--- src/rtl/uart_cmd_parser_if.sv ---
// Byte stream from the UART receiver into the command parser, and the decoded command results.
// iRx_Done works as a one-cycle valid with no ready: the parser accepts every strobed byte.
interface uart_cmd_parser_if;
  logic [7:0] iRx_Data;
  logic       iRx_Done;
  logic       oCmd_Valid;
  logic [2:0] oCmd_Code;
  logic [4:0] oSet_Hour;
  logic [5:0] oSet_Min;
  logic [5:0] oSet_Sec;
  logic       oErr;

  modport master (
    output iRx_Data, iRx_Done,
    input  oCmd_Valid, oCmd_Code, oSet_Hour, oSet_Min, oSet_Sec, oErr
  );

  modport slave (
    input  iRx_Data, iRx_Done,
    output oCmd_Valid, oCmd_Code, oSet_Hour, oSet_Min, oSet_Sec, oErr
  );
endinterface

--- src/rtl/uart_cmd_parser.sv ---
// Parses "$<cmd>[HHMMSS]\n" frames from a UART byte stream into command and set-time outputs.
// A partial frame is aborted when no byte arrives for P_TIMEOUT cycles.
module uart_cmd_parser #(
  parameter int unsigned P_TIMEOUT = 100_000_000
) (
  input  logic               iClk,
  input  logic               iRst,
  uart_cmd_parser_if.slave   bus,
  output logic [1:0]         oDbg_State
);

  localparam int unsigned      TW      = $clog2(P_TIMEOUT + 1);
  localparam logic [TW-1:0]    TMO_LIM = TW'(P_TIMEOUT - 1);

  localparam logic [7:0] CH_DOLLAR = 8'h24;
  localparam logic [7:0] CH_LF     = 8'h0A;
  localparam logic [7:0] CH_CR     = 8'h0D;

  typedef enum logic [1:0] {
    ST_IDLE  = 2'd0,
    ST_CMD   = 2'd1,
    ST_DIGIT = 2'd2,
    ST_TERM  = 2'd3
  } state_t;

  state_t          state_q, state_d;
  logic [2:0]      cnt_q, cnt_d;
  logic [3:0]      digit_q [6];
  logic [3:0]      digit_d [6];
  logic [2:0]      pend_q, pend_d;
  logic [TW-1:0]   tmo_q, tmo_d;
  logic            valid_q, valid_d;
  logic            err_q, err_d;
  logic [2:0]      code_q, code_d;
  logic [4:0]      hour_q, hour_d;
  logic [5:0]      min_q, min_d;
  logic [5:0]      sec_q, sec_d;

  logic [6:0]      hour_v, min_v, sec_v;
  logic            time_ok;
  logic [7:0]      rx_b;

  assign rx_b    = bus.iRx_Data;
  assign hour_v  = 7'(digit_q[0]) * 7'd10 + 7'(digit_q[1]);
  assign min_v   = 7'(digit_q[2]) * 7'd10 + 7'(digit_q[3]);
  assign sec_v   = 7'(digit_q[4]) * 7'd10 + 7'(digit_q[5]);
  assign time_ok = (hour_v <= 7'd23) && (min_v <= 7'd59) && (sec_v <= 7'd59);

  always_comb begin
    state_d = state_q;
    cnt_d   = cnt_q;
    digit_d = digit_q;
    pend_d  = pend_q;
    tmo_d   = tmo_q;
    valid_d = 1'b0;
    err_d   = 1'b0;
    code_d  = code_q;
    hour_d  = hour_q;
    min_d   = min_q;
    sec_d   = sec_q;

    // A byte arriving on the expiry cycle wins: it is handled below and the abort is skipped.
    if (state_q == ST_IDLE || bus.iRx_Done) begin
      tmo_d = '0;
    end else if (tmo_q == TMO_LIM) begin
      tmo_d   = '0;
      err_d   = 1'b1;
      state_d = ST_IDLE;
    end else begin
      tmo_d = tmo_q + 1'b1;
    end

    if (bus.iRx_Done) begin
      if (state_q == ST_IDLE) begin
        if (rx_b == CH_DOLLAR) begin
          state_d = ST_CMD;
          cnt_d   = '0;
        end
      end else if (rx_b == CH_DOLLAR) begin
        err_d   = 1'b1;
        state_d = ST_CMD;
        cnt_d   = '0;
      end else if (rx_b != CH_CR) begin
        case (state_q)
          ST_CMD: begin
            state_d = ST_TERM;
            case (rx_b)
              "R":     pend_d = 3'd1;
              "C":     pend_d = 3'd2;
              "M":     pend_d = 3'd3;
              "T": begin
                pend_d  = 3'd4;
                cnt_d   = '0;
                state_d = ST_DIGIT;
              end
              default: begin
                err_d   = 1'b1;
                state_d = ST_IDLE;
              end
            endcase
          end
          ST_DIGIT: begin
            if (rx_b >= 8'h30 && rx_b <= 8'h39) begin
              digit_d[cnt_q] = 4'(rx_b - 8'h30);
              cnt_d          = cnt_q + 3'd1;
              if (cnt_q == 3'd5) state_d = ST_TERM;
            end else begin
              err_d   = 1'b1;
              state_d = ST_IDLE;
            end
          end
          ST_TERM: begin
            state_d = ST_IDLE;
            if (rx_b != CH_LF) begin
              err_d = 1'b1;
            end else if (pend_q == 3'd4 && !time_ok) begin
              err_d = 1'b1;
            end else begin
              valid_d = 1'b1;
              code_d  = pend_q;
              if (pend_q == 3'd4) begin
                hour_d = 5'(hour_v);
                min_d  = 6'(min_v);
                sec_d  = 6'(sec_v);
              end
            end
          end
          default: state_d = ST_IDLE;
        endcase
      end
    end
  end

  always_ff @(posedge iClk or posedge iRst) begin
    if (iRst) begin
      state_q <= ST_IDLE;
      cnt_q   <= '0;
      digit_q <= '{default: 4'd0};
      pend_q  <= '0;
      tmo_q   <= '0;
      valid_q <= 1'b0;
      err_q   <= 1'b0;
      code_q  <= '0;
      hour_q  <= '0;
      min_q   <= '0;
      sec_q   <= '0;
    end else begin
      state_q <= state_d;
      cnt_q   <= cnt_d;
      digit_q <= digit_d;
      pend_q  <= pend_d;
      tmo_q   <= tmo_d;
      valid_q <= valid_d;
      err_q   <= err_d;
      code_q  <= code_d;
      hour_q  <= hour_d;
      min_q   <= min_d;
      sec_q   <= sec_d;
    end
  end

  assign bus.oCmd_Valid = valid_q;
  assign bus.oErr       = err_q;
  assign bus.oCmd_Code  = code_q;
  assign bus.oSet_Hour  = hour_q;
  assign bus.oSet_Min   = min_q;
  assign bus.oSet_Sec   = sec_q;
  assign oDbg_State     = state_q;

endmodule

--- src/flat_wrapper.sv ---
// flat-port wrapper written by rule: the top's interface ports become plain ports
module uart_cmd_parser_flat 
#(
  parameter int unsigned P_TIMEOUT = 100_000_000
)
  (iClk, iRst, oDbg_State, bus_iRx_Data, bus_iRx_Done, bus_oCmd_Valid, bus_oCmd_Code, bus_oSet_Hour, bus_oSet_Min, bus_oSet_Sec, bus_oErr);
  uart_cmd_parser_if bus_i ();
  input  logic iClk;
  input  logic iRst;
  output logic [1:0] oDbg_State;
  input wire logic [$bits(bus_i.iRx_Data)-1:0] bus_iRx_Data;
  input wire logic [$bits(bus_i.iRx_Done)-1:0] bus_iRx_Done;
  output wire logic [$bits(bus_i.oCmd_Valid)-1:0] bus_oCmd_Valid;
  output wire logic [$bits(bus_i.oCmd_Code)-1:0] bus_oCmd_Code;
  output wire logic [$bits(bus_i.oSet_Hour)-1:0] bus_oSet_Hour;
  output wire logic [$bits(bus_i.oSet_Min)-1:0] bus_oSet_Min;
  output wire logic [$bits(bus_i.oSet_Sec)-1:0] bus_oSet_Sec;
  output wire logic [$bits(bus_i.oErr)-1:0] bus_oErr;
  assign bus_i.iRx_Data = bus_iRx_Data;
  assign bus_i.iRx_Done = bus_iRx_Done;
  assign bus_oCmd_Valid = bus_i.oCmd_Valid;
  assign bus_oCmd_Code = bus_i.oCmd_Code;
  assign bus_oSet_Hour = bus_i.oSet_Hour;
  assign bus_oSet_Min = bus_i.oSet_Min;
  assign bus_oSet_Sec = bus_i.oSet_Sec;
  assign bus_oErr = bus_i.oErr;
  uart_cmd_parser #(.P_TIMEOUT(P_TIMEOUT)) u_core (.iClk(iClk), .iRst(iRst), .bus(bus_i), .oDbg_State(oDbg_State));
endmodule
--- config.mk ---
export PLATFORM = ihp-sg13g2
export DESIGN_NAME = uart_cmd_parser_flat
export DESIGN_NICKNAME = d
export VERILOG_FILES = /design/src/rtl/uart_cmd_parser_if.sv /design/src/rtl/uart_cmd_parser.sv /design/src/flat_wrapper.sv
export SDC_FILE = /design/constraint.sdc
export NUM_CORES = 1
export LEC_CHECK = 0
export BUFFER_PORTS_ARGS = -buffer_cell sg13g2_buf_2
export CAP_MARGIN = 20
export CORE_MARGIN = 22
export CORE_UTILIZATION = 60
export CTS_CLUSTER_DIAMETER = 200
export DETAILED_ROUTE_END_ITERATION = 10
export HOLD_SLACK_MARGIN = 0.06
export MAX_ROUTING_LAYER = Metal4
export PLACE_DENSITY = 0.79
export RECOVER_POWER = 50
export SYNTH_ARGS = -nofsm -noshare
export SYNTH_HDL_FRONTEND = slang
export SYNTH_SLANG_ARGS = --single-unit
--- constraint.sdc ---
create_clock -name iClk -period 2.9 [get_ports iClk]
set_input_delay 0.58 -clock iClk [delete_from_list [all_inputs] [get_ports iClk]]
set_output_delay 0.58 -clock iClk [all_outputs]
set_load 0.005 [all_outputs]
==> out/metrics.csv, run 1 <==
stage;metric;value;unit
timing;tightest_slew;429;ps
die;io_pins;35;
yosys;yosys_register_bits;81;
final_layout;area_growth;3.58;%
die;fp.dieH;169;microns
clocking;cts_tree;built;
routing;drtIter0Drc;202;
timing;finalSetupTns;0;ps
power;p_switching;0.000344;W
yosys;yosysMostFrequentCell;dfrbpq_1;
final_layout;layout-drive-gt1-share;0.0764;
worst_setup_path;start_kind;register;
yosys;synth-warning-count;1;
yosys;ys.flop_type;dfrbpq_1;
yosys;synth_top_area_frac;0.423;
yosys;yosysSeqAreaShare;0.423;
placed_design;port-buffer-count;34;
worst_setup_path;path_class;register to register;
clocking;cts-root-buf;buf_4;
power;pwr-share-clk;0.326;
timing;rsz0062_at_grt;no;
worst_setup_path;r2r-start;u_core.digit_q[22];
timing;period_share;0.760;
power;power_frac_comb;0.018;
clocking;path_clk_slew;40;ps
yosys;synth_common_cells;dfrbpq_1 (81), nor2_1 (61), nand2_1 (46);
worst_setup_path;cp_slowest_cell;nor4_2;
placed_design;hpwlAfterDp;11.8;mm
timing;slew_violations;0;
clocking;cts_buffer_depth;2;
die;tap_cells;0;
routing;drt_wl_total;15.6;mm
clocking;postCtsSetupRepairBufs;0;
power;p_int;0.00194;W
final_layout;multi_input_area;4550;sq um
yosys;yosysTopAreaCell;dfrbpq_1;
worst_setup_path;crit_start;u_core.digit_q[22];
yosys;syn-cell-area;9380;sq um
power;netSwitchingFraction;0.151;
worst_setup_path;crit_path_frequent_cell;buf_1;
routing;wl_metal3;6.91;mm
power;seq_power_share;0.656;
final_layout;nFillCells;759;
timing;finalHoldViolations;0;
power;ir_drop;3710;uV
yosys;postSynthAreaPerCell;16.7;sq um
power;p_total;0.00229;W
routing;metal4_length;733;microns
routing;viasPerCell;6.59;
global_route;grt_overflow;0;
worst_setup_path;cp-end-kind;register;
die;dieArea;28600;sq um
global_route;grt_first_pass_wirelength;25.5;mm
die;row_count;32;
timing;period_minus_slack;2200;ps
timing;fin_skew;6.64;ps
final_layout;ff_latch_area;3970;sq um
timing;whs;298;ps
routing;vias;4138;
worst_setup_path;crit_family;simple AND/OR/NAND/NOR gates;
status;status;finished with violations;
worst_setup_path;path_cells;buf_1, xor2_1, and2_1, or3_1, a22oi_1, nand4_1, nor4_2, buf_1, mux2_1;
worst_setup_path;cpPeakStageDelay;310;ps
status;violations;fanout limit;
flow_run;drv_cap;0;
worst_setup_path;cp.arrival;2420;ps
global_route;first_global_vias;4174;
power;p_per_area;235;nW/um^2
power;power.leakage;383;nW
clocking;cts-buffers-inserted;17;
global_route;grt_max_degree;17;
yosys;synth.distinct_cells;38;
die;die_w;169;microns
min_path;min-delay-start;u_core.bus.oCmd_Code[0];
clocking;clock_sinks;81;
global_route;grtUsageTotal;0.105;
routing;wl_metal2;7.91;mm
worst_setup_path;worstPathBufferInverterCount;2;
clocking;cts-htree-levels;4;
worst_setup_path;path_max_fanout;8;
placed_design;place_congestion;0.604;
worst_setup_path;critPathRequiredTime;3120;ps
clocking;cts-hold-fix-buffers;0;
timing;fanout_violations;1;
clocking;cts_resized;0;
die;coreArea;15100;sq um
die;initial_utilization;0.621;
final_layout;antenna_cells;0;
routing;drt_pass1_iterations;5;
yosys;syn_inst;563;
routing;post_drt_wl_per_cell;24.8;microns
clocking;clk_latency;340;ps
routing;post-route-drc-count;0;
final_layout;nets;626;
min_path;min_path_type;register to register;
timing;slew_headroom;0.829;
yosys;synth_area_leaders;dfrbpq_1 (42%), mux2_1 (7.4%), nor2_1 (4.7%), xnor2_1 (4.5%), xor2_1 (3.9%);
timing;finalSetupViolations;0;
global_route;antenna_found_initial;0;
timing;max_freq;454;MHz
routing;postRouteAntennaNets;0;
yosys;syn-num-nets;574;
power by group through the flow:
stage | clock [W] | sequential [W] | combinational (W)
2_1_floorplan | 0 | 0.00152 | 0.0000235
6_report | 0.000746 | 0.00150 | 0.0000417
3_3_place_gp | 0 | 0.00151 | 0.0000403
4_1_cts | 0.000755 | 0.00150 | 0.0000421
3_5_place_dp | 0 | 0.00151 | 0.0000418
5_1_grt | 0.000795 | 0.00150 | 0.0000460
per-layer routing:
metal	track usage	up-vias	share of wire
Metal2	0.190	1867	0.51
Metal5	-	-	0
Metal4	0.00175	0	0.047
Metal3	0.119	154	0.44
Metal1	-	2117	-
worst paths after layout:
check	end	slack [ps]	cells past startpoint
setup / recovery	u_core.bus.oSet_Sec[1]	700	9
max in group asynchronous	u_core.bus.oCmd_Valid	1650	5
hold / removal	u_core.bus.oCmd_Code[0]	300	2
hold reg to reg	u_core.bus.oCmd_Code[0]	300	2
min in group asynchronous	u_core.tmo_q[24]	570	2
setup reg to reg	u_core.bus.oSet_Sec[1]	700	9
sequential cells by signal (all words and copies together), names as in the netlist:
signal / cells
u_core.bus.oCmd_Valid: 1
u_core.bus.oCmd_Code: 3
u_core.tmo_q: 27
u_core.bus.oSet_Hour: 5
u_core.digit_q: 24
u_core.pend_q: 3
u_core.bus.oSet_Sec: 6
u_core.bus.oErr: 1
u_core.cnt_q: 3
u_core.oDbg_State: 2
u_core.bus.oSet_Min: 6
layout make-up:
cell class	instances	area share
repair buffers	75	0.0585
clock inverters	15	0.00841
multi-input cells	415	0.469
inverters	25	0.0155
flip-flops and latches	81	0.409
clock buffers	17	0.0404
worst register-to-register path: cells and delay by family (launching register included):
| family | cells | stage delay [ps] |
|---|---|---|
| AND/OR/NAND/NOR | 4 | 900 |
| flip-flops | 1 | 240 |
| multiplexers | 1 | 220 |
| AO/OA/AOI/OAI | 1 | 130 |
| buffers and inverters | 2 | 470 |
| XOR/XNOR | 1 | 130 |
kinds of logic after synthesis:
kind of cell	Yosys count	synth area share
simple gates	239	0.234
compound gates	82	0.0902
flops	81	0.423
buf+inv	67	0.0914
xor+xnor	54	0.0836
mux	40	0.0778
cell usage in the layout (no fill, tap or decap), types with 15 or more instances in the layout:
cell type  instances
nor3_1            16
buf_8             16
inv_1             36
mux2_1            38
nand2_1           46
a21oi_1           16
nand4_1           15
xnor2_1           29
nor2_1            61
xor2_1            25
buf_1             62
dfrbpq_1          81
o21ai_1           38
nand3_1           20
per-stage QoR:
stage,cells,util,cell area (sq um),setup WS [ps]
final,628,0.643,9710,696
after floorplan,563,-,9380,708
after CTS,628,0.646,9750,726
after detailed placement,596,0.614,9280,487
after global placement,596,0.614,9280,573
after global routing,628,0.643,9710,551
Power figures use the tool's default switching activity.
==> run 2: changes to the inputs <==
clock period = 2.3 ns   (was 2.9 ns; I/O delays follow)
==> run 2 against run 1 <==
Clock skew grew 0.82 ps. Sequential cell count did not move. Via count decreased by 0.94%. Sequential share of layout area is 0.26 points lower. Highest routed layer unchanged. Die area did not move. Cell area rose by 0.64%. Largest cell class unchanged. The flow still finishes with violations (fanout limit). Largest power group unchanged. Power up 26%. Critical endpoint is now u_core.bus.oSet_Sec[3]. Final cell count rose by 0.64%.
==> out/metrics.csv, run 2 (synthesis results as in run 1) <==
stage;metric;value;unit
status;status;finished with violations;
status;violations;fanout limit;
timing;period_minus_slack;2050;ps
worst_setup_path;cp.arrival;2280;ps
clocking;cts-htree-levels;4;
die;coreArea;15100;sq um
final_layout;layout-drive-gt1-share;0.104;
die;tap_cells;0;
clocking;path_clk_slew;30;ps
timing;period_share;0.892;
timing;finalHoldViolations;0;
worst_setup_path;cp-end-kind;register;
global_route;antenna_found_initial;0;
worst_setup_path;critPathRequiredTime;2520;ps
flow_run;drv_cap;0;
timing;slew_violations;0;
routing;postRouteAntennaNets;0;
routing;viasPerCell;6.49;
timing;tightest_slew;368;ps
die;row_count;32;
clocking;cts_resized;0;
global_route;grt_first_pass_wirelength;25.1;mm
clocking;cts_buffer_depth;2;
power;p_total;0.00288;W
final_layout;antenna_cells;0;
clocking;clk_latency;340;ps
routing;post-route-drc-count;0;
routing;post_drt_wl_per_cell;24.3;microns
final_layout;final_common_cell;dfrbpq_1;
routing;drt_wl_total;15.4;mm
die;io_pins;35;
clocking;cts-root-buf;buf_4;
power;ir_drop;3760;uV
clocking;postCtsSetupRepairBufs;0;
timing;fanout_violations;1;
worst_setup_path;start_kind;register;
timing;slew_headroom;0.853;
routing;drt_pass1_iterations;4;
placed_design;place_congestion;0.613;
final_layout;largest_reg_flops;27;
final_layout;area_growth;4.24;%
power;p_per_area;294;nW/um^2
global_route;first_global_vias;4200;
clocking;cts_tree;built;
timing;max_freq;487;MHz
clocking;cts-buffers-inserted;17;
final_layout;nets;630;
die;initial_utilization;0.621;
timing;finalSetupTns;0;ps
global_route;grtUsageTotal;0.104;
final_layout;regMostFlops;u_core.tmo_q;
die;die_w;169;microns
final_layout;nFillCells;753;
clocking;clock_sinks;81;
placed_design;port-buffer-count;34;
worst_setup_path;path_class;register to register;
min_path;min_path_type;register to register;
timing;fin_skew;7.46;ps
final_layout;final_cell_mix;dfrbpq_1 (81), nor2_1 (61), buf_1 (48), nand2_1 (46);
routing;drtIter0Drc;194;
placed_design;hpwlAfterDp;12.0;mm
final_layout;top_regs;u_core.tmo_q x27, u_core.digit_q x24;
routing;vias;4099;
timing;rsz0062_at_grt;no;
worst_setup_path;path_max_fanout;8;
global_route;grt_max_degree;17;
die;fp.dieH;169;microns
timing;finalSetupViolations;0;
die;dieArea;28600;sq um
clocking;cts-hold-fix-buffers;0;
global_route;grt_overflow;0;
power;power.leakage;382;nW
==> run 2: final cells by class <==
| cell class | instances | area, sq um | area share |
|---|---|---|---|
| inverters | 25 | 151 | 0.0154 |
| multi-input cells | 415 | 4550 | 0.466 |
| flip-flops and latches | 81 | 3970 | 0.406 |
| clock inverters | 15 | 81.6 | 0.00835 |
| clock buffers | 17 | 392 | 0.0401 |
| repair buffers | 79 | 630 | 0.0644 |
==> run 2: worst paths after layout <==
check                      slack (ps)                       to  depth (start not counted)               startpoint
setup / recovery                  250   u_core.bus.oSet_Sec[3]                          9       u_core.digit_q[19]
hold / removal                    300  u_core.bus.oCmd_Code[0]                          2  u_core.bus.oCmd_Code[0]
setup reg to reg                  250   u_core.bus.oSet_Sec[3]                          9       u_core.digit_q[19]
hold reg to reg                   300  u_core.bus.oCmd_Code[0]                          2  u_core.bus.oCmd_Code[0]
max in group asynchronous        1350   u_core.bus.oSet_Min[5]                          4                     iRst
min in group asynchronous         620       u_core.digit_q[16]                          3                     iRst
==> run 2: routing by layer <==
metal / routed length (microns) / GRT usage / part of all wire / up-vias
Metal1: - / - / - / 2120
Metal2: 8110 / 0.189 / 0.53 / 1861
Metal3: 6720 / 0.117 / 0.44 / 118
Metal4: 530 / 0.00238 / 0.035 / 0
Metal5: 0 / - / 0 / -
==> run 2: through the flow <==
stage / util / instances / area [sq um] / hold WS, ps / worst slack (ps)
finish: 0.647 / 632 / 9770 / 304 / 248
global route: 0.647 / 632 / 9770 / 316 / 133
CTS: 0.648 / 632 / 9780 / 305 / 272
detailed placement: 0.616 / 600 / 9310 / 296 / 62.3
global placement: 0.616 / 600 / 9310 / 287 / 133
floorplan: - / 563 / 9380 / 280 / 228
==> run 2: power breakdown <==
group	internal [W]	switching [W]	total, W
combinational	0.0000147	0.0000386	0.0000533
sequential	0.00189	0.0000000901	0.00189
clock	0.000544	0.000389	0.000934
total	0.00245	0.000428	0.00288
==> run 2: worst max-delay path, stage by stage (launching register included) <==
cell and delay [ps]:
dfrbpq_1 270, buf_1 180, or2_1 110, a221oi_1 80, or3_1 180, nand3b_1 50
nand4_1 300, nor4_2 290, buf_1 270, mux2_1 210
==> run 3: changes to the inputs <==
--- a/config.mk
+++ b/config.mk
@@ -11,4 +11,5 @@
 export CORE_UTILIZATION = 60
 export CTS_CLUSTER_DIAMETER = 200
+export CTS_CLUSTER_SIZE = 7
 export DETAILED_ROUTE_END_ITERATION = 10
 export HOLD_SLACK_MARGIN = 0.06
==> constraint.sdc (replaced) <==
create_clock -name iClk -period 2.3 [get_ports iClk]
set_input_delay 0 -clock iClk [delete_from_list [all_inputs] [get_ports iClk]]
set_output_delay 0 -clock iClk [all_outputs]
set_load 0.005 [all_outputs]
==> run 3 against run 2 <==
The run still ends with fanout limit unresolved. Clock skew down 1.7 ps. Via count up 0.85%. Highest routed layer unchanged. Die area unchanged. First-iteration DRC count up 32%. Worst setup slack better by 18 ps. Critical path depth unchanged. Largest cell class unchanged. Worst hold slack worse by 200 ps. Largest power group unchanged. Sequential cell count unchanged. Non-clock buffer count up 4. Power up 0.19%. Sequential power about the same.
==> out/metrics.csv, run 3 (synthesis results as in run 1) <==
stage;metric;value;unit
min_path;min_path_cells;5;
die;io_pins;35;
final_layout;area_growth;5.26;%
global_route;grt_first_pass_wirelength;26.0;mm
min_path;whs_endpoint;u_core.pend_q[1];
placed_design;place_congestion;0.600;
clocking;cts_buffer_depth;2;
die;tap_cells;0;
timing;fin_skew;5.73;ps
routing;viasPerCell;6.50;
final_layout;final_cell_mix;dfrbpq_1 (81), nor2_1 (61), buf_1 (51), nand2_1 (46);
global_route;grtUsageTotal;0.107;
clocking;path_clk_slew;40;ps
flow_run;drv_cap;0;
worst_setup_path;cp.arrival;2250;ps
clocking;cts_tree;built;
clocking;clk_latency;340;ps
final_layout;largest_reg_flops;27;
routing;post-route-drc-count;0;
worst_setup_path;critPathRequiredTime;2510;ps
clocking;cts-buffers-inserted;17;
final_layout;top_regs;u_core.tmo_q x27, u_core.digit_q x24;
power;p_per_area;292;nW/um^2
worst_setup_path;path_max_fanout;8;
die;dieArea;28600;sq um
final_layout;layout-drive-gt1-share;0.0912;
timing;tightest_slew;366;ps
die;die_w;169;microns
status;status;finished with violations;
routing;drt_pass1_iterations;4;
power;ir_drop;4210;uV
global_route;antenna_found_initial;0;
timing;finalSetupViolations;0;
clocking;cts-htree-levels;4;
power;power.leakage;383;nW
timing;period_share;0.884;
timing;slew_violations;0;
global_route;grt_overflow;0;
die;coreArea;15100;sq um
timing;max_freq;492;MHz
die;fp.dieH;169;microns
routing;drt_wl_total;15.5;mm
timing;slew_headroom;0.854;
placed_design;port-buffer-count;34;
die;row_count;32;
timing;rsz0062_at_grt;no;
timing;fanout_violations;1;
timing;finalSetupTns;0;ps
worst_setup_path;worstRegToRegCells;9;
worst_setup_path;path_class;register to register;
routing;post_drt_wl_per_cell;24.4;microns
die;initial_utilization;0.621;
global_route;first_global_vias;4213;
routing;drtIter0Drc;256;
routing;vias;4134;
worst_setup_path;cp-end-kind;register;
min_path;min-delay-start;bus_iRx_Data[7];
worst_setup_path;rrSetupSlack;270;ps
global_route;grt_max_degree;17;
worst_setup_path;worstReg2RegEnd;u_core.bus.oSet_Sec[5];
clocking;cts-root-buf;buf_4;
min_path;min_path_type;input port to register;
final_layout;regMostFlops;u_core.tmo_q;
placed_design;preCtsSetupSlack;284;ps
timing;finalHoldViolations;0;
timing;setup_ws;266;ps
routing;postRouteAntennaNets;0;
worst_setup_path;r2r-start;u_core.digit_q[13];
timing;period_minus_slack;2030;ps
clocking;clock_sinks;81;
worst_setup_path;start_kind;register;
clocking;postCtsSetupRepairBufs;0;
final_layout;nets;634;
status;violations;fanout limit;
placed_design;hpwlAfterDp;11.7;mm
final_layout;final_common_cell;dfrbpq_1;
final_layout;antenna_cells;0;
==> run 3: cell types whose count changed in the layout (fill, tap and decap cells not counted) <==
| cell | change |
|---|---|
| buf_2 | -8 |
| buf_1 | +3 |
| dlygate4sd3_1 | +9 |
==> run 3: power breakdown <==
part / total, W / switching [W] / internal (W)
sequential: 0.00189 / 0.0000000909 / 0.00189
combinational: 0.0000617 / 0.0000399 / 0.0000217
clock: 0.000931 / 0.000387 / 0.000544
==> run 3: metal layers <==
metal / track usage / wire, microns / part of all wire
Metal2: 0.199 / 8180 / 0.53
Metal3: 0.118 / 6740 / 0.43
Metal4: 0.000952 / 620 / 0.040
Metal5: - / 0 / 0
==> run 3: final cells by class <==
class | count | area, sq um
Sequential cell | 81 | 3970
Inverter | 25 | 151
Fill cell | 711 | 5230
Clock buffer | 17 | 392
Clock inverter | 15 | 81.6
Multi-Input combinational cell | 415 | 4550
Timing Repair Buffer | 83 | 726
==> run 3: worst max-delay path by stage <==
| stage | end | startpoint | slack, ps |
|---|---|---|---|
| 2_1_floorplan | u_core.bus.oCmd_Code[0] | iRst | 690 |
| 3_3_place_gp | u_core.bus.oSet_Hour[1] | u_core.digit_q[13] | 370 |
| 3_5_place_dp | u_core.bus.oSet_Min[5] | u_core.digit_q[13] | 280 |
| 4_1_cts | u_core.bus.oSet_Sec[5] | u_core.digit_q[13] | 280 |
| 5_1_grt | u_core.bus.oSet_Sec[5] | u_core.digit_q[13] | 90 |
| 6_report | u_core.bus.oSet_Sec[5] | u_core.digit_q[13] | 270 |
==> run 3: what timing repair did <==
action                    in CTS  in global routing
hold endpoints to repair      21                  0
gates resized for setup        0                  0
hold buffers                   9                  0
==> run 3: critical path, cell delays in order, from the launching register on <==
cell and delay, ps:
dfrbpq_1 250, buf_1 180, nand3_1 110, a221oi_1 310, o21ai_1 130, nand3_1 70
a221oi_1 150, nor4_2 250, buf_1 260, mux2_1 210
==> run 3: per-stage QoR <==
step	util	std cells	hold WS (ps)	cell area [sq um]	total power, W
floorplan	-	563	148	9380	0.00194
global placement	0.614	595	243	9270	0.00196
detailed placement	0.614	595	240	9270	0.00196
CTS	0.655	636	77.6	9890	0.00290
global route	0.654	636	109	9870	0.00296
finish	0.654	636	101	9870	0.00288
